[src/rtl/data_memory_responder_if.sv]
// Valid/ready request and response channels between the MEM stage (master)
// and the data-memory responder (slave).
interface data_memory_responder_if;
    logic        req_valid;
    logic        req_ready;
    logic        req_we;
    logic [31:0] req_addr;
    logic [31:0] req_wdata;
    logic        resp_valid;
    logic        resp_ready;
    logic [31:0] resp_rdata;
    logic        resp_err;

    modport master (
        output req_valid, req_we, req_addr, req_wdata, resp_ready,
        input  req_ready, resp_valid, resp_rdata, resp_err
    );

    modport slave (
        input  req_valid, req_we, req_addr, req_wdata, resp_ready,
        output req_ready, resp_valid, resp_rdata, resp_err
    );
endinterface

[src/rtl/data_memory_responder.sv]
// Multi-cycle little-endian byte-array data memory with a fixed response latency.
// Define DMEM_RANGE_CHECK_EN to flag out-of-range accesses on resp_err instead of wrapping.
module data_memory_responder #(
    parameter logic [31:0] BASE_ADDR   = 32'd1024,
    parameter int unsigned DEPTH_BYTES = 256,
    parameter int unsigned LATENCY     = 4
) (
    input logic                     clk,
    input logic                     rst,
    data_memory_responder_if.slave  mem_if
);

    localparam int unsigned IDX_W  = $clog2(DEPTH_BYTES);
    localparam int unsigned WORD_W = IDX_W - 2;

    typedef enum logic [1:0] {IDLE, BUSY, RESP} state_e;

    state_e              state_q, state_d;
    logic [3:0]          cnt_q, cnt_d;
    logic                we_q, we_d;
    logic [WORD_W-1:0]   word_q, word_d;
    logic [31:0]         wdata_q, wdata_d;
    logic                oor_q, oor_d;
    logic [31:0]         rdata_q, rdata_d;
    logic                err_q, err_d;
    logic                mem_we;

    logic [7:0]          mem_q [DEPTH_BYTES];
    logic [31:0]         offset;
    logic [31:0]         rd_word;
    logic                req_oor;
    logic                unused_bits;

    assign offset      = mem_if.req_addr - BASE_ADDR;
    assign unused_bits = ^{offset[31:IDX_W], offset[1:0]};

`ifdef DMEM_RANGE_CHECK_EN
    // Offset is compared with its low bits cleared so a word straddling the top is rejected.
    assign req_oor = (mem_if.req_addr < BASE_ADDR) ||
                     ({offset[31:2], 2'b00} >= 32'(DEPTH_BYTES));
    assign mem_if.resp_err = err_q;
`else
    logic unused_err;
    assign req_oor         = 1'b0;
    assign unused_err      = err_q;
    assign mem_if.resp_err = 1'b0;
`endif

    assign rd_word = {mem_q[{word_q, 2'd3}], mem_q[{word_q, 2'd2}],
                      mem_q[{word_q, 2'd1}], mem_q[{word_q, 2'd0}]};

    assign mem_if.req_ready  = (state_q == IDLE);
    assign mem_if.resp_valid = (state_q == RESP);
    assign mem_if.resp_rdata = rdata_q;

    always_comb begin
        // NOTE: every signal written here gets a default first, so no latches are inferred.
        state_d = state_q;
        cnt_d   = cnt_q;
        we_d    = we_q;
        word_d  = word_q;
        wdata_d = wdata_q;
        oor_d   = oor_q;
        rdata_d = rdata_q;
        err_d   = err_q;
        mem_we  = 1'b0;

        unique case (state_q)
            IDLE: begin
                if (mem_if.req_valid) begin
                    state_d = BUSY;
                    cnt_d   = 4'(LATENCY - 1);
                    we_d    = mem_if.req_we;
                    word_d  = offset[IDX_W-1:2];
                    wdata_d = mem_if.req_wdata;
                    oor_d   = req_oor;
                end
            end
            BUSY: begin
                if (cnt_q == 4'd0) begin
                    state_d = RESP;
                    err_d   = oor_q;
                    mem_we  = we_q && !oor_q;
                    rdata_d = (we_q || oor_q) ? 32'd0 : rd_word;
                end else begin
                    cnt_d = cnt_q - 4'd1;
                end
            end
            RESP: begin
                if (mem_if.resp_ready) state_d = IDLE;
            end
            default: state_d = IDLE;
        endcase
    end

    always_ff @(posedge clk or posedge rst) begin
        if (rst) begin
            state_q <= IDLE;
            cnt_q   <= 4'd0;
            we_q    <= 1'b0;
            word_q  <= '0;
            wdata_q <= 32'd0;
            oor_q   <= 1'b0;
            rdata_q <= 32'd0;
            err_q   <= 1'b0;
        end else begin
            state_q <= state_d;
            cnt_q   <= cnt_d;
            we_q    <= we_d;
            word_q  <= word_d;
            wdata_q <= wdata_d;
            oor_q   <= oor_d;
            rdata_q <= rdata_d;
            err_q   <= err_d;
        end
    end

    // NOTE: the storage array has no reset; its contents survive rst by design.
    always_ff @(posedge clk) begin
        if (mem_we) begin
            mem_q[{word_q, 2'd0}] <= wdata_q[7:0];
            mem_q[{word_q, 2'd1}] <= wdata_q[15:8];
            mem_q[{word_q, 2'd2}] <= wdata_q[23:16];
            mem_q[{word_q, 2'd3}] <= wdata_q[31:24];
        end
    end

endmodule

[src/flat_wrapper.sv]
// flat-port wrapper written by rule: the top's interface ports become plain ports
module data_memory_responder_flat 
#(
    parameter logic [31:0] BASE_ADDR   = 32'd1024,
    parameter int unsigned DEPTH_BYTES = 256,
    parameter int unsigned LATENCY     = 4
)
  (clk, rst, mem_if_req_valid, mem_if_req_we, mem_if_req_addr, mem_if_req_wdata, mem_if_resp_ready, mem_if_req_ready, mem_if_resp_valid, mem_if_resp_rdata, mem_if_resp_err);
  data_memory_responder_if mem_if_i ();
  input logic clk;
  input logic rst;
  input wire logic [$bits(mem_if_i.req_valid)-1:0] mem_if_req_valid;
  input wire logic [$bits(mem_if_i.req_we)-1:0] mem_if_req_we;
  input wire logic [$bits(mem_if_i.req_addr)-1:0] mem_if_req_addr;
  input wire logic [$bits(mem_if_i.req_wdata)-1:0] mem_if_req_wdata;
  input wire logic [$bits(mem_if_i.resp_ready)-1:0] mem_if_resp_ready;
  output wire logic [$bits(mem_if_i.req_ready)-1:0] mem_if_req_ready;
  output wire logic [$bits(mem_if_i.resp_valid)-1:0] mem_if_resp_valid;
  output wire logic [$bits(mem_if_i.resp_rdata)-1:0] mem_if_resp_rdata;
  output wire logic [$bits(mem_if_i.resp_err)-1:0] mem_if_resp_err;
  assign mem_if_i.req_valid = mem_if_req_valid;
  assign mem_if_i.req_we = mem_if_req_we;
  assign mem_if_i.req_addr = mem_if_req_addr;
  assign mem_if_i.req_wdata = mem_if_req_wdata;
  assign mem_if_i.resp_ready = mem_if_resp_ready;
  assign mem_if_req_ready = mem_if_i.req_ready;
  assign mem_if_resp_valid = mem_if_i.resp_valid;
  assign mem_if_resp_rdata = mem_if_i.resp_rdata;
  assign mem_if_resp_err = mem_if_i.resp_err;
  data_memory_responder #(.BASE_ADDR(BASE_ADDR), .DEPTH_BYTES(DEPTH_BYTES), .LATENCY(LATENCY)) u_core (.clk(clk), .rst(rst), .mem_if(mem_if_i));
endmodule
[config.mk]
export PLATFORM = ihp-sg13g2
export DESIGN_NAME = data_memory_responder_flat
export DESIGN_NICKNAME = d
export VERILOG_FILES = /design/src/rtl/data_memory_responder_if.sv /design/src/rtl/data_memory_responder.sv /design/src/flat_wrapper.sv
export SDC_FILE = /design/constraint.sdc
export NUM_CORES = 2
export LEC_CHECK = 0
export ABC_AREA = 1
export BUFFER_PORTS_ARGS = -buffer_cell sg13g2_buf_2
export CAP_MARGIN = 15
export CORE_ASPECT_RATIO = 0.6
export CORE_UTILIZATION = 60
export DETAILED_ROUTE_END_ITERATION = 6
export GPL_TIMING_DRIVEN = 0
export PLACE_DENSITY = 0.86
export SYNTH_ARGS = -nofsm -noshare
export SYNTH_HDL_FRONTEND = slang
export SYNTH_SLANG_ARGS = --single-unit
[constraint.sdc]
create_clock -name clk -period 3.37 [get_ports clk]
set_clock_uncertainty 0.15 [all_clocks]
set_input_delay 0.1685 -clock clk [delete_from_list [all_inputs] [get_ports clk]]
set_output_delay 0.1685 -clock clk [all_outputs]
set_load 0.005 [all_outputs]
==> flow_summary.json <==
{
  "status": "finished with violations",
  "violations": "max-capacitance violations, max-fanout violations, negative setup slack",
  "die_h_um": 480.4,
  "cts_tree": "built",
  "grt.overflow.total": 0,
  "total_power_w": 0.09579,
  "cts.clk_slew.worst_paths_ps": 30,
  "metal4_length_mm": 164.9,
  "vias": 115021,
  "syn_area_per_cell_um2": 16.59,
  "fin_crit_ps": 3799,
  "syn_inst": 11954,
  "critPathArrivalTime_ps": 3980,
  "grt_max_degree": 11,
  "yosysWarnings": 1,
  "gp_congestion": 0.7087,
  "port_buffers": 76,
  "ant_nets": 0,
  "hold_violations": 0,
  "synthXorXnorAreaFrac": 0,
  "ir_drop_uv": 19540,
  "start_util": 0.6048,
  "vias_per_cell": 7.376,
  "drtIter0Drc": 19880,
  "powerDensity_mw_per_mm2": 398.5,
  "r2r_slack_ps": -430,
  "layout-drive-gt1-share": 0.1304,
  "worst_pin_slew_ps": 1304,
  "max_clock_freq_mhz": 263.2,
  "io_pins": 104,
  "cts_sinks": 2125,
  "routedWlPerCell_um": 60.09,
  "wl_metal3_mm": 375.9,
  "final.period_utilization": 1.127,
  "rows": 117,
  "first_pass_iters": 7,
  "core_mm2": 0.3280,
  "rsz0062_at_grt": "false",
  "hpwl_mm": 735.0,
  "cp-start-kind": "flip-flop",
  "final_max_slew_viol_count": 0,
  "relSlewSlack": 0.4799,
  "grt_pass1_vias": 101949,
  "synth_compound_area_frac": 0.09605,
  "layout_common_cells": "4459 x nand2_1, 2125 x dfrbpq_1, 2060 x o21ai_1",
  "antenna_found_initial": 18,
  "grt.total_usage": 0.3101,
  "wl_mm": 937.0,
  "maxCapViolCount": 2,
  "htree_levels": 6,
  "synthesis.area_mm2": 0.1984,
  "fin_hold_ws_ps": 136.6,
  "fin_nets": 15565,
  "setup_violations": 157,
  "drc": 0,
  "critical_path_class": "reg -> reg",
  "hp-class": "reg -> reg",
  "critPathRequiredTime_ps": 3550,
  "cts_buffers": 339,
  "die_area_mm2": 0.3734,
  "grt_pass1_wl_mm": 1177,
  "layout_commonest_cell": "nand2_1",
  "critPathCaptureType": "flip-flop",
  "critical_path_peak_fanout": 8,
  "taps": 0,
  "n_fill_cell": 13452,
  "route.top_layer_used": "Metal5",
  "wl_metal2_mm": 248.9,
  "postCtsSetupBuffers": 0,
  "chipWidth_um": 777.3,
  "worst_slack_ps": -428.9,
  "muxShareOfSynthArea": 0.00009147,
  "synth_cell_types": 25,
  "leakage_nw": 7428,
  "cts_buffer_depth": 4,
  "ys_ff_latch": 2125,
  "cts_root_buf": "buf_16",
  "pre_cts_slack_ps": -296.7,
  "synthToLayoutAreaGrowth_pct": 21.18,
  "clk_latency_ps": 460,
  "yosysSeqAreaShare": 0.5248,
  "drv_fanout": 15,
  "synth_comb_area_leader": "simple AND/OR/NAND/NOR gates",
  "synthSimpleGateAreaFrac": 0.2618
}
## state kept, by name (all words and copies together), names as in the netlist
signal	flops
u_core.cnt_q	4
u_core.mem_if.resp_rdata	32
u_core.state_q	2
u_core.we_q	1
u_core.wdata_q	32
u_core.mem_q	2048
u_core.word_q	6
## logic make-up after synthesis
family / after synthesis
flops: 2125
buf+inv: 1130
other cells: 2
compound gates: 2100
mux: 1
simple gates: 6596
## cell type report
| type | instances | area (µm²) | area share |
|---|---|---|---|
| Antenna cell | 44 | 239.5 | 0.0009963 |
| Tie cell | 2049 | 14870 | 0.06186 |
| Inverter | 55 | 323.0 | 0.001344 |
| Multi-Input combinational cell | 8697 | 71010 | 0.2954 |
| Clock buffer | 394 | 17850 | 0.07426 |
| Buffer | 1075 | 22920 | 0.09535 |
| Sequential cell | 2125 | 104100 | 0.4331 |
| Timing Repair Buffer | 1154 | 9065 | 0.03771 |
## power breakdown
part	total, W	switching [W]	internal (W)
Clock	0.0259	0.00891	0.0170
Sequential	0.0410	0.00164	0.0394
Combinational	0.0289	0.0240	0.00491
## stage by stage
step / instance area [µm²] / setup TNS, ps / util / instances
after CTS: 240100 / 0 / 0.7321 / 15548
final: 240400 / -12680 / 0.7329 / 15593
after global placement: 213900 / 0 / 0.6522 / 14077
after global routing: 240200 / 0 / 0.7323 / 15556
after detailed placement: 221400 / -1029 / 0.6749 / 15099
after floorplan: 213200 / 0 / - / 14001
## per-layer routing
metal,track usage,vias to the layer above
Metal5,0.1481,-
Metal4,0.1252,5096
Metal3,0.4892,14241
Metal2,0.4705,50318
Metal1,-,45366
## path summary, 6_finish.rpt
check                                                     from                                  endpoint  cells after the start
worst max-delay path              u_core.word_q[0]$_DFFE_PP0P_  u_core.mem_if.resp_rdata[18]$_DFFE_PP0P_                     17
worst min-delay path            u_core.mem_q[45][18]$_DFFE_PP_            u_core.mem_q[45][18]$_DFFE_PP_                      2
worst max register to register    u_core.word_q[0]$_DFFE_PP0P_  u_core.mem_if.resp_rdata[18]$_DFFE_PP0P_                     17
worst min register to register  u_core.mem_q[45][18]$_DFFE_PP_            u_core.mem_q[45][18]$_DFFE_PP_                      2
max in group asynchronous                                  rst             u_core.wdata_q[0]$_DFFE_PP0P_                      6
min in group asynchronous                                  rst            u_core.wdata_q[17]$_DFFE_PP0P_                      3
## cells in the mapped netlist
master / count / area share
buf_8: 275 / 0.033
o21ai_1: 2060 / 0.094
nand2_2: 692 / 0.038
buf_16: 230 / 0.053
inv_4: 2 / 0.00011
buf_2: 95 / 0.0043
nor3_2: 3 / 0.00025
nand3_1: 796 / 0.036
mux2_1: 1 / 0.000091
nor2b_1: 1 / 0.000046
buf_4: 233 / 0.017
tielo: 1 / 0.000037
nand2b_1: 1 / 0.000046
tiehi: 1 / 0.000037
nor3_1: 11 / 0.00050
nand2_1: 4459 / 0.16
inv_1: 52 / 0.0014
nor2_1: 620 / 0.023
dfrbpq_1: 2125 / 0.52
nor2b_2: 9 / 0.00058
inv_8: 1 / 0.000091
buf_1: 242 / 0.0089
a21oi_1: 39 / 0.0018
a22oi_1: 1 / 0.000055
nor2_2: 4 / 0.00022
## repair_timing
| item | 4_1_cts | 5_1_grt |
|---|---|---|
| setup endpoints to repair | 9 | 7 |
| endpoints found under the hold margin | 45 | 0 |
| gates resized for setup | 5 | 6 |
| hold buffers | 55 | 0 |
## critical path, cell delays in order (launching register included)
cell      delay, ps
dfrbpq_1        200
buf_8           120
inv_8            40
nor3_1          100
buf_4           180
buf_1           530
buf_4           340
buf_1           750
nand2_1         260
nand2_1         100
nor2_1           60
nand2_1         220
nand2_1         240
nand2_1          70
nor2_1           50
nand2_1         140
nand2_1          70
nand2_1          40
Note: power is estimated with default switching activity, not from simulation.
